<file path="config.mk">
export PLATFORM = ihp-sg13g2
export DESIGN_NAME = ws2812_frame_sequencer
export DESIGN_NICKNAME = d
export VERILOG_FILES = /design/src/rtl/ws2812_frame_sequencer.sv
export SDC_FILE = /design/constraint.sdc
export NUM_CORES = 1
export LEC_CHECK = 0
export ABC_AREA = 0
export BUFFER_PORTS_ARGS = -buffer_cell sg13g2_buf_2
export CORE_ASPECT_RATIO = 1.5
export CORE_MARGIN = 20
export CORE_UTILIZATION = 55
export DETAILED_ROUTE_END_ITERATION = 10
export GPL_ROUTABILITY_DRIVEN = 1
export PLACE_DENSITY = 0.85
export SYNTH_ARGS = -nofsm -noshare
export SYNTH_HDL_FRONTEND = slang
export SYNTH_SLANG_ARGS = --single-unit
</file>
<file path="constraint.sdc">
create_clock -name CLK_IN -period 3.1 [get_ports CLK_IN]
set_input_delay 0.155 -clock CLK_IN [delete_from_list [all_inputs] [get_ports CLK_IN]]
set_output_delay 0.155 -clock CLK_IN [all_outputs]
set_load 0.05 [all_outputs]
</file>
<file path="src/rtl/ws2812_frame_sequencer.sv">
// Frame buffer and word sequencer that feeds the WS2812 bit controller load interface.
// Build option WS2812_AUTO_REFRESH_EN: restart from pixel 0 at each latch end instead of idling.
module ws2812_frame_sequencer #(
   parameter int F_CLK    = 12_000_000,
   parameter int NUM_LEDS = 8,
   parameter int LATCH_US = 80
) (
   input  logic                                               CLK_IN,
   input  logic                                               RESET_N,
   input  logic                                               WR_EN,
   input  logic [((NUM_LEDS > 1) ? $clog2(NUM_LEDS) : 1)-1:0] WR_ADDR,
   input  logic [23:0]                                        WR_DATA,
   input  logic                                               START,
   output logic                                               BUSY,
   output logic                                               FRAME_DONE,
   output logic [23:0]                                        BIT_DATA,
   output logic                                               BIT_LOAD,
   input  logic                                               BIT_DONE
);

   localparam int AW           = (NUM_LEDS > 1) ? $clog2(NUM_LEDS) : 1;
   localparam int LATCH_CYCLES = (F_CLK / 1_000_000) * LATCH_US;
   // FRAME_DONE is itself a flop, so the counter stops one short of LATCH_CYCLES-1
   localparam int LATCH_LAST   = (LATCH_CYCLES > 1) ? LATCH_CYCLES - 2 : 0;
   localparam int CW           = (LATCH_CYCLES > 1) ? $clog2(LATCH_CYCLES) : 1;
   localparam logic [AW-1:0] LAST_IDX = AW'(NUM_LEDS - 1);

   localparam logic [1:0] ST_IDLE  = 2'd0;
   localparam logic [1:0] ST_ARM   = 2'd1;
   localparam logic [1:0] ST_WAIT  = 2'd2;
   localparam logic [1:0] ST_LATCH = 2'd3;

   logic [1:0]    state_q, state_d;
   logic [AW-1:0] idx_q, idx_d, idx_inc;
   logic [CW-1:0] cnt_q, cnt_d;
   logic [23:0]   mem_q [NUM_LEDS];
   logic [23:0]   mem_d [NUM_LEDS];
   logic [23:0]   bit_data_q, bit_data_d;
   logic          bit_load_q, bit_load_d;
   logic          busy_q, busy_d;
   logic          frame_done_q, frame_done_d;

   assign idx_inc = idx_q + AW'(1);

   always_comb begin
      state_d      = state_q;
      idx_d        = idx_q;
      cnt_d        = cnt_q;
      bit_data_d   = bit_data_q;
      bit_load_d   = 1'b0;
      busy_d       = busy_q;
      frame_done_d = 1'b0;
      mem_d        = mem_q;

      case (state_q)
         ST_IDLE: begin
            if (START) begin
               bit_data_d = mem_q[0];
               bit_load_d = 1'b1;
               idx_d      = '0;
               busy_d     = 1'b1;
               state_d    = ST_ARM;
            end
         end
         // done is still stale from the previous word while the load lands
         ST_ARM: state_d = ST_WAIT;
         ST_WAIT: begin
            if (BIT_DONE) begin
               if (idx_q == LAST_IDX) begin
                  cnt_d   = '0;
                  state_d = ST_LATCH;
               end else begin
                  idx_d      = idx_inc;
                  bit_data_d = mem_q[idx_inc];
                  bit_load_d = 1'b1;
                  state_d    = ST_ARM;
               end
            end
         end
         default: begin
            if (cnt_q == CW'(LATCH_LAST)) begin
               frame_done_d = 1'b1;
`ifdef WS2812_AUTO_REFRESH_EN
               bit_data_d = mem_q[0];
               bit_load_d = 1'b1;
               idx_d      = '0;
               state_d    = ST_ARM;
`else
               busy_d  = 1'b0;
               state_d = ST_IDLE;
`endif
            end else begin
               cnt_d = cnt_q + CW'(1);
            end
         end
      endcase

      // Reads above use mem_q, so a same-cycle write to the loaded pixel sends the old word
      if (WR_EN && (32'(WR_ADDR) < NUM_LEDS)) mem_d[WR_ADDR] = WR_DATA;
   end

   always_ff @(posedge CLK_IN) begin
      if (!RESET_N) begin
         state_q      <= ST_IDLE;
         idx_q        <= '0;
         cnt_q        <= '0;
         bit_data_q   <= '0;
         bit_load_q   <= 1'b0;
         busy_q       <= 1'b0;
         frame_done_q <= 1'b0;
         for (int i = 0; i < NUM_LEDS; i++) mem_q[i] <= '0;
      end else begin
         state_q      <= state_d;
         idx_q        <= idx_d;
         cnt_q        <= cnt_d;
         bit_data_q   <= bit_data_d;
         bit_load_q   <= bit_load_d;
         busy_q       <= busy_d;
         frame_done_q <= frame_done_d;
         mem_q        <= mem_d;
      end
   end

   assign BUSY       = busy_q;
   assign FRAME_DONE = frame_done_q;
   assign BIT_DATA   = bit_data_q;
   assign BIT_LOAD   = bit_load_q;

endmodule

</file>
==> flow_metrics.py, run 1 <==
metrics = {
    "yosys": {
        "synthCells": 1127,
        "avgSynthCellArea_sq_um": 19.3,
        "synth_comb_area_leader": "simple AND/OR/NAND/NOR gates",
        "ys_warn_count": 1,
        "synthXorXnorAreaFrac": 0.00666,
        "synth.distinct_cells": 33,
        "synthMuxAreaShare": 0.159,
        "yosysSeqAreaShare": 0.526,
        "synthSimpleGateAreaFrac": 0.166,
        "synth_compound_area_frac": 0.0844,
        "synth-seq-cells": 234,
        "syn_area_sq_um": 21800,
    },
    "power_and_ir_drop": {
        "power_mw": 7.27,
        "ir_worst_vdd_v": 0.00406,
        "p_per_area_nw_per_um2": 287,
        "p_leak_nw": 988,
    },
    "global_routing": {
        "grt_pass1_vias": 9000,
        "grt_overflow": 0,
        "grt_pass1_wl_microns": 63100,
        "grt_max_degree": 9,
        "grt_usage": 0.0928,
        "antenna_found_initial": 0,
    },
    "timing": {
        "tns_ps": 0,
        "max_clock_freq_ghz": 0.523,
        "tightest_slew_ps": 499,
        "layout_setup_ws_ps": 1190,
        "worst_hold_slack_ps": 99.8,
        "finalSetupViolations": 0,
        "fin_skew_ps": 7.49,
        "min_period_over_period": 0.617,
        "hold_violations": 0,
        "slew_violations": 0,
        "slew_headroom": 0.801,
        "drv_fanout": 0,
        "rsz0062_at_grt": "false",
        "post-route-min-period_ps": 1910,
    },
    "die": {
        "dieHeight_microns": 284,
        "coreArea_sq_um": 38600,
        "pin_count": 59,
        "dieArea_sq_um": 57500,
        "nWellTaps": 0,
        "initial_core_util": 0.564,
        "fp.dieW_microns": 202,
        "rows": 63,
    },
    "final_layout": {
        "syn_to_final_growth_pct": 16.2,
        "final_cell_mix": "dfrbpq_1, tiehi, mux2_1, and2_1, a21oi_1",
        "nets": 1483,
        "stdcell_count": 1452,
        "layout-drive-gt1-share": 0.0806,
        "antenna-diode-count": 0,
        "nFillCells": 1783,
    },
    "route": {
        "drtPass1Iterations": 4,
        "drc": 0,
        "drt-total-wl_microns": 40600,
        "first_iter_violations": 478,
        "drtAntennaViolNets": 0,
        "via_per_inst": 6.08,
        "wire_per_inst_microns": 27.9,
        "vias": 8828,
    },
    "clocking": {
        "clkTransAtPathRegs_ps": 20,
        "cts-root-buf": "buf_8",
        "cts_made_buffers": 39,
        "insertion_delay_ps": 290,
        "cts_resized": 0,
        "cts_tree": "built",
        "cts_setup_buffers": 0,
        "htreeDepth": 3,
        "cts_buffer_depth": 3,
        "cts_sinks": 234,
        "cts_hold_buffers": 0,
    },
    "critical_path": {
        "crit_top_cell": "buf_1",
        "crit-reg2reg-launch": "idx_q[1]$_SDFFE_PN0P_",
        "cp-end-kind": "flip-flop",
        "cp_cell_sequence": "buf_1, buf_1, buf_1, buf_1, mux4_1, a22oi_1, a21oi_1",
        "critPathKind": "flip-flop to flip-flop",
        "worstPathMaxFanout": 8,
        "crit_buf_inv": 4,
        "worstPathArrival_ps": 2070,
        "slowest_delay_ps": 300,
        "cp-startpoint": "idx_q[1]$_SDFFE_PN0P_",
        "cp_top_family": "buffers and inverters",
        "cpMaxStageDelayCell": "buf_1",
        "start_kind": "flip-flop",
        "critPathRequiredTime_ps": 3260,
    },
    "worst_hold_path": {
        "hp-class": "input pin to flip-flop",
        "hold_start": "WR_DATA[3]",
    },
    "job": {
        "cap_violations": 0,
    },
    "placement": {
        "dp_cells": 1410,
        "hpwlAfterDp_microns": 29800,
        "routabilityCongestion": 0.513,
        "portBuffers": 58,
        "pre_cts_slack_ps": 1270,
    },
    "run_status": {
        "status": "complete, no violations",
    },
}
layer usage:
| layer | up-vias | share of wire | global-route usage | wire length (microns) |
|---|---|---|---|---|
| Metal2 | 4063 | 0.56 | 0.252 | 22500 |
| Metal1 | 4505 | - | - | - |
| Metal4 | 2 | 0.042 | 0.00138 | 1700 |
| Metal3 | 258 | 0.40 | 0.132 | 16300 |
| Metal5 | - | 0.00030 | 0 | 12 |
sequential cells by signal (all words and copies together) (netlist names):
name / count
BIT_DATA: 24
BIT_LOAD: 1
BUSY: 1
FRAME_DONE: 1
cnt_q: 10
idx_q: 3
mem_q: 192
state_q: 2
worst reg2reg max path, delay by kind of cell (launching register included):
kind	cells	stage delay, ps
buffers and inverters	4	1020
multiplexers	1	300
flip-flops	1	260
AO/OA/AOI/OAI	2	200
Yosys cell counts:
| cell type | n | area (sq um) |
|---|---|---|
| a221oi_1 | 4 | 58.1 |
| nor2b_1 | 18 | 163 |
| nor2b_2 | 2 | 25.4 |
| nor4_1 | 3 | 32.7 |
| mux2_1 | 124 | 2250 |
| nor2_2 | 3 | 32.7 |
| and2_1 | 124 | 1120 |
| inv_1 | 6 | 32.7 |
| buf_8 | 10 | 236 |
| and4_1 | 2 | 29.0 |
| nand2_1 | 91 | 660 |
| nand3_1 | 16 | 145 |
| o21ai_1 | 45 | 408 |
| buf_1 | 59 | 428 |
| nor3_1 | 19 | 172 |
| xor2_1 | 7 | 102 |
| buf_4 | 15 | 218 |
| a22oi_1 | 29 | 315 |
| tiehi | 1 | 7.26 |
| nand2b_1 | 89 | 807 |
| and3_1 | 2 | 25.4 |
| mux4_1 | 32 | 1220 |
| a21oi_2 | 1 | 14.5 |
| inv_2 | 1 | 7.26 |
| nand2_2 | 2 | 21.8 |
| nor4_2 | 6 | 131 |
| xnor2_1 | 3 | 43.5 |
| nor3_2 | 2 | 32.7 |
| nand4_1 | 5 | 54.4 |
| a21oi_1 | 115 | 1040 |
| nor2_1 | 22 | 160 |
| dfrbpq_1 | 234 | 11500 |
| buf_2 | 35 | 318 |
area by class of cell:
class | count | area, sq um | share of cell area
Sequential cell | 234 | 11500 | 0.453
Multi-Input combinational cell | 766 | 9070 | 0.358
Clock buffer | 42 | 1710 | 0.0675
Tie cell | 234 | 1700 | 0.0671
Timing Repair Buffer | 169 | 1330 | 0.0526
Inverter | 7 | 39.9 | 0.00158
final timing paths:
path | endpoint | slack [ps] | cells past startpoint
hold reg to reg | BIT_DATA[21]$_SDFFE_PN0P_ | 300 | 2
setup / recovery | BIT_DATA[23]$_SDFFE_PN0P_ | 1190 | 7
hold / removal | mem_q[27]$_SDFFE_PN0P_ | 100 | 3
setup reg to reg | BIT_DATA[23]$_SDFFE_PN0P_ | 1190 | 7
cell families (layout without fill, tap and decap cells):
family,count (synthesis),count (layout)
AND/OR/NAND/NOR,406,406
multiplexers,156,156
buffers and inverters,126,218
flip-flops,234,234
other,1,234
AO/OA/AOI/OAI,194,194
XOR/XNOR,10,10
report_power, final:
part	switching [mW]	total, mW	internal, mW
registers	0.0314	4.22	4.19
logic	0.253	0.396	0.144
clock network	0.892	2.65	1.76
total	1.18	7.27	6.09
through the flow:
step	cell area, sq um	utilization
final	25300	0.655
after global routing	25300	0.655
after global placement	23600	0.611
after detailed placement	23600	0.611
after floorplan	23500	-
after CTS	25300	0.655
No activity file was read; power rests on OpenSTA's default activity.
==> run 2: changes to the inputs <==
==> constraint.sdc (replaced) <==
create_clock -name CLK_IN -period 1.8 [get_ports CLK_IN]
set_input_delay 0.09 -clock CLK_IN [delete_from_list [all_inputs] [get_ports CLK_IN]]
set_output_delay 0.09 -clock CLK_IN [all_outputs]
set_load 0.05 [all_outputs]
==> run 2 against run 1 <==
Register-to-register slack worse by 950 ps. Die area stayed put. Critical endpoint is now BIT_DATA[11]$_SDFFE_PN0P_. Final cell count is 1.0% higher. Fmax is 22% higher. Highest routed layer unchanged.
==> flow_metrics.py, run 2 (synthesis gave the netlist of run 1 again) <==
metrics = {
    "run_status": {
        "status": "complete, no violations",
    },
    "route": {
        "first_iter_violations": 541,
        "wl_metal2_microns": 22900,
        "drt-total-wl_microns": 41300,
        "drc": 0,
        "drtPass1Iterations": 4,
        "via_per_inst": 6.12,
        "wl_metal3_microns": 16300,
        "wire_per_inst_microns": 28.2,
        "dr_wl_metal4_microns": 2080,
        "vias": 8980,
        "drtAntennaViolNets": 0,
    },
    "global_routing": {
        "grt_pass1_vias": 9012,
        "grt_usage": 0.0945,
        "grt_max_degree": 9,
        "antenna_found_initial": 0,
        "grt_overflow": 0,
        "grt_pass1_wl_microns": 64000,
    },
    "timing": {
        "layout_setup_ws_ps": 238,
        "drv_fanout": 0,
        "worst_hold_slack_ps": 34.7,
        "min_period_over_period": 0.868,
        "fin_skew_ps": 9.86,
        "slew_headroom": 0.786,
        "rsz0062_at_grt": "false",
        "finalSetupViolations": 0,
        "post-route-min-period_ps": 1560,
        "max_clock_freq_ghz": 0.640,
        "hold_violations": 0,
        "tightest_slew_ps": 537,
        "tns_ps": 0,
        "slew_violations": 0,
    },
    "clocking": {
        "cts_made_buffers": 39,
        "cts_buffer_depth": 3,
        "cts_hold_buffers": 0,
        "htreeDepth": 3,
        "cts_setup_buffers": 0,
        "cts-root-buf": "buf_8",
        "cts_resized": 0,
        "insertion_delay_ps": 290,
        "clkTransAtPathRegs_ps": 30,
        "cts_tree": "built",
        "cts_sinks": 234,
    },
    "final_layout": {
        "finalInstanceArea_sq_um": 25500,
        "syn_to_final_growth_pct": 17.0,
        "nets": 1498,
        "largest-register": "mem_q",
        "final_util": 0.659,
        "antenna-diode-count": 0,
        "stdcell_count": 1467,
        "layout-drive-gt1-share": 0.0913,
        "largest_reg_flops": 192,
        "final_cell_mix": "dfrbpq_1, tiehi, mux2_1, and2_1, a21oi_1",
    },
    "worst_hold_path": {
        "hp-class": "input pin to flip-flop",
    },
    "die": {
        "initial_core_util": 0.564,
        "fp.dieW_microns": 202,
        "nWellTaps": 0,
        "dieArea_sq_um": 57500,
        "rows": 63,
        "pin_count": 59,
        "dieHeight_microns": 284,
        "coreArea_sq_um": 38600,
    },
    "placement": {
        "portBuffers": 58,
        "placed_cell_area_sq_um": 23800,
        "routabilityCongestion": 0.512,
        "pre_cts_slack_ps": 332,
        "dp_cells": 1425,
        "hpwlAfterDp_microns": 30800,
    },
    "critical_path": {
        "worstPathArrival_ps": 1720,
        "critPathKind": "flip-flop to flip-flop",
        "r2r_slack_ps": 240,
        "critPathRequiredTime_ps": 1960,
        "start_kind": "flip-flop",
        "cp-end-kind": "flip-flop",
        "worstPathMaxFanout": 8,
    },
    "power_and_ir_drop": {
        "p_leak_nw": 981,
        "power_mw": 12.5,
        "p_per_area_nw_per_um2": 492,
        "ir_worst_vdd_v": 0.00563,
    },
    "job": {
        "cap_violations": 0,
    },
}
run 2: cell count changes in the layout (fill, tap and decap cells not counted):
cell / change
buf_2: +15
buf_1: -2
buf_4: +1
buf_8: +1
run 2: final timing paths:
kind	from	to	cells past startpoint
worst min register to register	BIT_DATA[18]$_SDFFE_PN0P_	BIT_DATA[18]$_SDFFE_PN0P_	2
worst max register to register	idx_q[1]$_SDFFE_PN0P_	BIT_DATA[11]$_SDFFE_PN0P_	7
worst min-delay path	WR_DATA[19]	mem_q[67]$_SDFFE_PN0P_	3
worst max-delay path	idx_q[1]$_SDFFE_PN0P_	BIT_DATA[11]$_SDFFE_PN0P_	7
run 2: cell type report:
type,instances,area (sq um)
tie,234,1700
timing repair buffer,184,1490
clock buffer,42,1710
multi-input combinational,766,9070
sequential,234,11500
fill,1784,13200
inverter,7,39.9
run 2: critical path, cell delays in order (launching register included):
cell	delay, ps
dfrbpq_1	280
buf_4	180
buf_1	170
buf_2	200
buf_1	130
mux4_1	250
a22oi_1	140
a21oi_1	90
run 2: layer usage:
layer   GRT usage  part of all wire
Metal2      0.257              0.55
Metal5          0           0.00041
Metal4    0.00346             0.050
Metal3      0.132              0.39
run 2: where the power goes:
part / switching [mW] / internal, mW
Combinational: 0.439 / 0.252
Clock: 1.54 / 3.02
Sequential: 0.0551 / 7.22
Total: 2.03 / 10.5
==> run 3: changes to the inputs <==
--- a/config.mk
+++ b/config.mk
@@ -7,12 +7,14 @@
 export LEC_CHECK = 0
 export ABC_AREA = 0
 export BUFFER_PORTS_ARGS = -buffer_cell sg13g2_buf_2
+export CELL_PAD_IN_SITES_DETAIL_PLACEMENT = 1
+export CELL_PAD_IN_SITES_GLOBAL_PLACEMENT = 2
 export CORE_ASPECT_RATIO = 1.5
 export CORE_MARGIN = 20
-export CORE_UTILIZATION = 55
+export CORE_UTILIZATION = 44
 export DETAILED_ROUTE_END_ITERATION = 10
 export GPL_ROUTABILITY_DRIVEN = 1
-export PLACE_DENSITY = 0.85
+export PLACE_DENSITY = 0.93
 export SYNTH_ARGS = -nofsm -noshare
 export SYNTH_HDL_FRONTEND = slang
 export SYNTH_SLANG_ARGS = --single-unit
==> constraint.sdc (replaced) <==
create_clock -name CLK_IN -period 1.6 [get_ports CLK_IN]
set_input_delay 0.08 -clock CLK_IN [delete_from_list [all_inputs] [get_ports CLK_IN]]
set_output_delay 0.08 -clock CLK_IN [all_outputs]
set_load 0.05 [all_outputs]
==> run 3 against run 2 <==
Via count fell by 1.5%. Non-clock buffer count rose by 29. Critical path depth fell by 2. Die area rose by 21%. First-iteration DRC count fell by 21%. Utilization fell by 13 points. Cell area rose by 1.9%. Combinational power rose by 21%. Sequential power rose by 13%. Clock skew fell by 2.0 ps. Register-to-register slack got worse by 80 ps. Sequential share of layout area fell by 0.85 points.
==> flow_metrics.py, run 3 (synthesis gave the netlist of run 1 again) <==
metrics = {
    "die": {
        "fp.dieW_microns": 222,
        "dieHeight_microns": 313,
        "initial_core_util": 0.447,
        "coreArea_sq_um": 48700,
        "nWellTaps": 0,
        "dieArea_sq_um": 69300,
        "pin_count": 59,
        "rows": 71,
    },
    "final_layout": {
        "final_cell_mix": "dfrbpq_1, tiehi, mux2_1, and2_1, a21oi_1",
        "largest_reg_flops": 192,
        "finalInstanceArea_sq_um": 26000,
        "nets": 1527,
        "syn_to_final_growth_pct": 19.2,
        "largest-register": "mem_q",
        "antenna-diode-count": 0,
        "layout-drive-gt1-share": 0.0983,
    },
    "power_and_ir_drop": {
        "p_leak_nw": 1430,
        "p_per_area_nw_per_um2": 547,
        "ir_worst_vdd_v": 0.0243,
    },
    "route": {
        "drc": 0,
        "drtAntennaViolNets": 0,
        "vias": 8849,
        "wire_per_inst_microns": 30.3,
        "via_per_inst": 5.92,
        "drt-total-wl_microns": 45300,
        "drtPass1Iterations": 4,
        "first_iter_violations": 428,
    },
    "global_routing": {
        "grt_pass1_vias": 9720,
        "antenna_found_initial": 0,
        "grt_pass1_wl_microns": 70100,
        "grtUsagemetal4": 0,
        "use_metal2": 0.226,
        "grt_overflow": 0,
        "grt_usage": 0.0875,
        "grt_max_degree": 9,
        "busiest_layer": "Metal2",
        "use_metal3": 0.133,
    },
    "clocking": {
        "insertion_delay_ps": 300,
        "cts_setup_buffers": 0,
        "cts_made_buffers": 39,
        "cts_buffer_depth": 3,
        "cts_sinks": 234,
        "cts_tree": "built",
        "htreeDepth": 3,
        "cts-root-buf": "buf_8",
        "clkTransAtPathRegs_ps": 30,
    },
    "critical_path": {
        "start_kind": "flip-flop",
        "worstPathMaxFanout": 8,
        "reg2reg_to": "BIT_DATA[15]$_SDFFE_PN0P_",
        "r2r_cells": 5,
        "critPathRequiredTime_ps": 1770,
        "cp-end-kind": "flip-flop",
        "critPathKind": "flip-flop to flip-flop",
        "crit-reg2reg-launch": "idx_q[1]$_SDFFE_PN0P_",
        "r2r_slack_ps": 160,
        "worstPathArrival_ps": 1610,
        "cp-startpoint": "idx_q[1]$_SDFFE_PN0P_",
    },
    "timing": {
        "fin_skew_ps": 7.82,
        "tightest_slew_ps": 685,
        "min_period_over_period": 0.898,
        "tns_ps": 0,
        "post-route-min-period_ps": 1440,
        "slew_headroom": 0.727,
        "slew_violations": 0,
        "finalSetupViolations": 0,
        "rsz0062_at_grt": "false",
        "max_clock_freq_ghz": 0.696,
        "hold_violations": 0,
        "drv_fanout": 0,
    },
    "job": {
        "cap_violations": 0,
    },
    "placement": {
        "routabilityCongestion": 0.479,
        "hpwlAfterDp_microns": 33900,
        "portBuffers": 58,
        "placed_cell_area_sq_um": 24000,
    },
    "run_status": {
        "status": "complete, no violations",
    },
    "worst_hold_path": {
        "hold_start": "WR_DATA[5]",
        "hp-class": "input pin to flip-flop",
        "min_path_cells": 3,
        "worstHoldEndpoint": "mem_q[101]$_SDFFE_PN0P_",
    },
}
==> run 3: where the power goes <==
part / internal [mW] / switching [mW]
Clock: 3.40 / 1.79
Combinational: 0.327 / 0.506
Sequential: 8.12 / 0.0631
==> run 3: worst max-delay path, stage by stage (launching register included) <==
cell      delay (ps)
dfrbpq_1         260
nor2b_1          590
a22oi_1          200
o21ai_1           80
a22oi_1           90
a21oi_1           80
==> run 3: cell type report <==
type,instances,area (sq um)
fillers,3124,22700
flip-flops and latches,234,11500
multi-input cells,766,9080
repair buffers,213,1980
clock buffers,42,1710
tie cells,234,1700
inverters,7,39.9
==> run 3: through the flow <==
stage	instances	power (mW)	worst slack, ps	hold WS, ps	util
final	1496	14.2	162	24.2	0.533
after detailed placement	1437	9.05	87.0	295	0.492
after global routing	1496	14.6	50.7	6.21	0.533
after global placement	1436	9.02	261	290	0.492
after CTS	1496	14.3	86.9	1.36	0.533
after floorplan	1360	8.81	525	278	-
==> run 3: how the worst max path moves through the flow <==
| stage | endpoint | slack, ps | depth (start not counted) |
|---|---|---|---|
| 5_1_grt | BIT_DATA[20]$_SDFFE_PN0P_ | 50 | 7 |
| 6_report | BIT_DATA[15]$_SDFFE_PN0P_ | 160 | 5 |
| 4_1_cts | BIT_DATA[20]$_SDFFE_PN0P_ | 90 | 7 |
| 2_1_floorplan | BIT_DATA[12]$_SDFFE_PN0P_ | 530 | 6 |
| 3_5_place_dp | BIT_DATA[20]$_SDFFE_PN0P_ | 90 | 7 |
| 3_3_place_gp | mem_q[38]$_SDFFE_PN0P_ | 260 | 7 |
==> run 3: layer usage <==
metal	wire length (microns)	vias to the layer above
Metal2	25500	4117
Metal5	1	-
Metal4	865	2
Metal3	18900	127
Metal1	-	4603
==> run 3: repair_timing <==
action / 4_1_cts / 5_1_grt
resized for setup: 0 / 1
hold buffers: 17 / 0
endpoints found under the setup margin: 0 / 4
endpoints found under the hold margin: 25 / 0
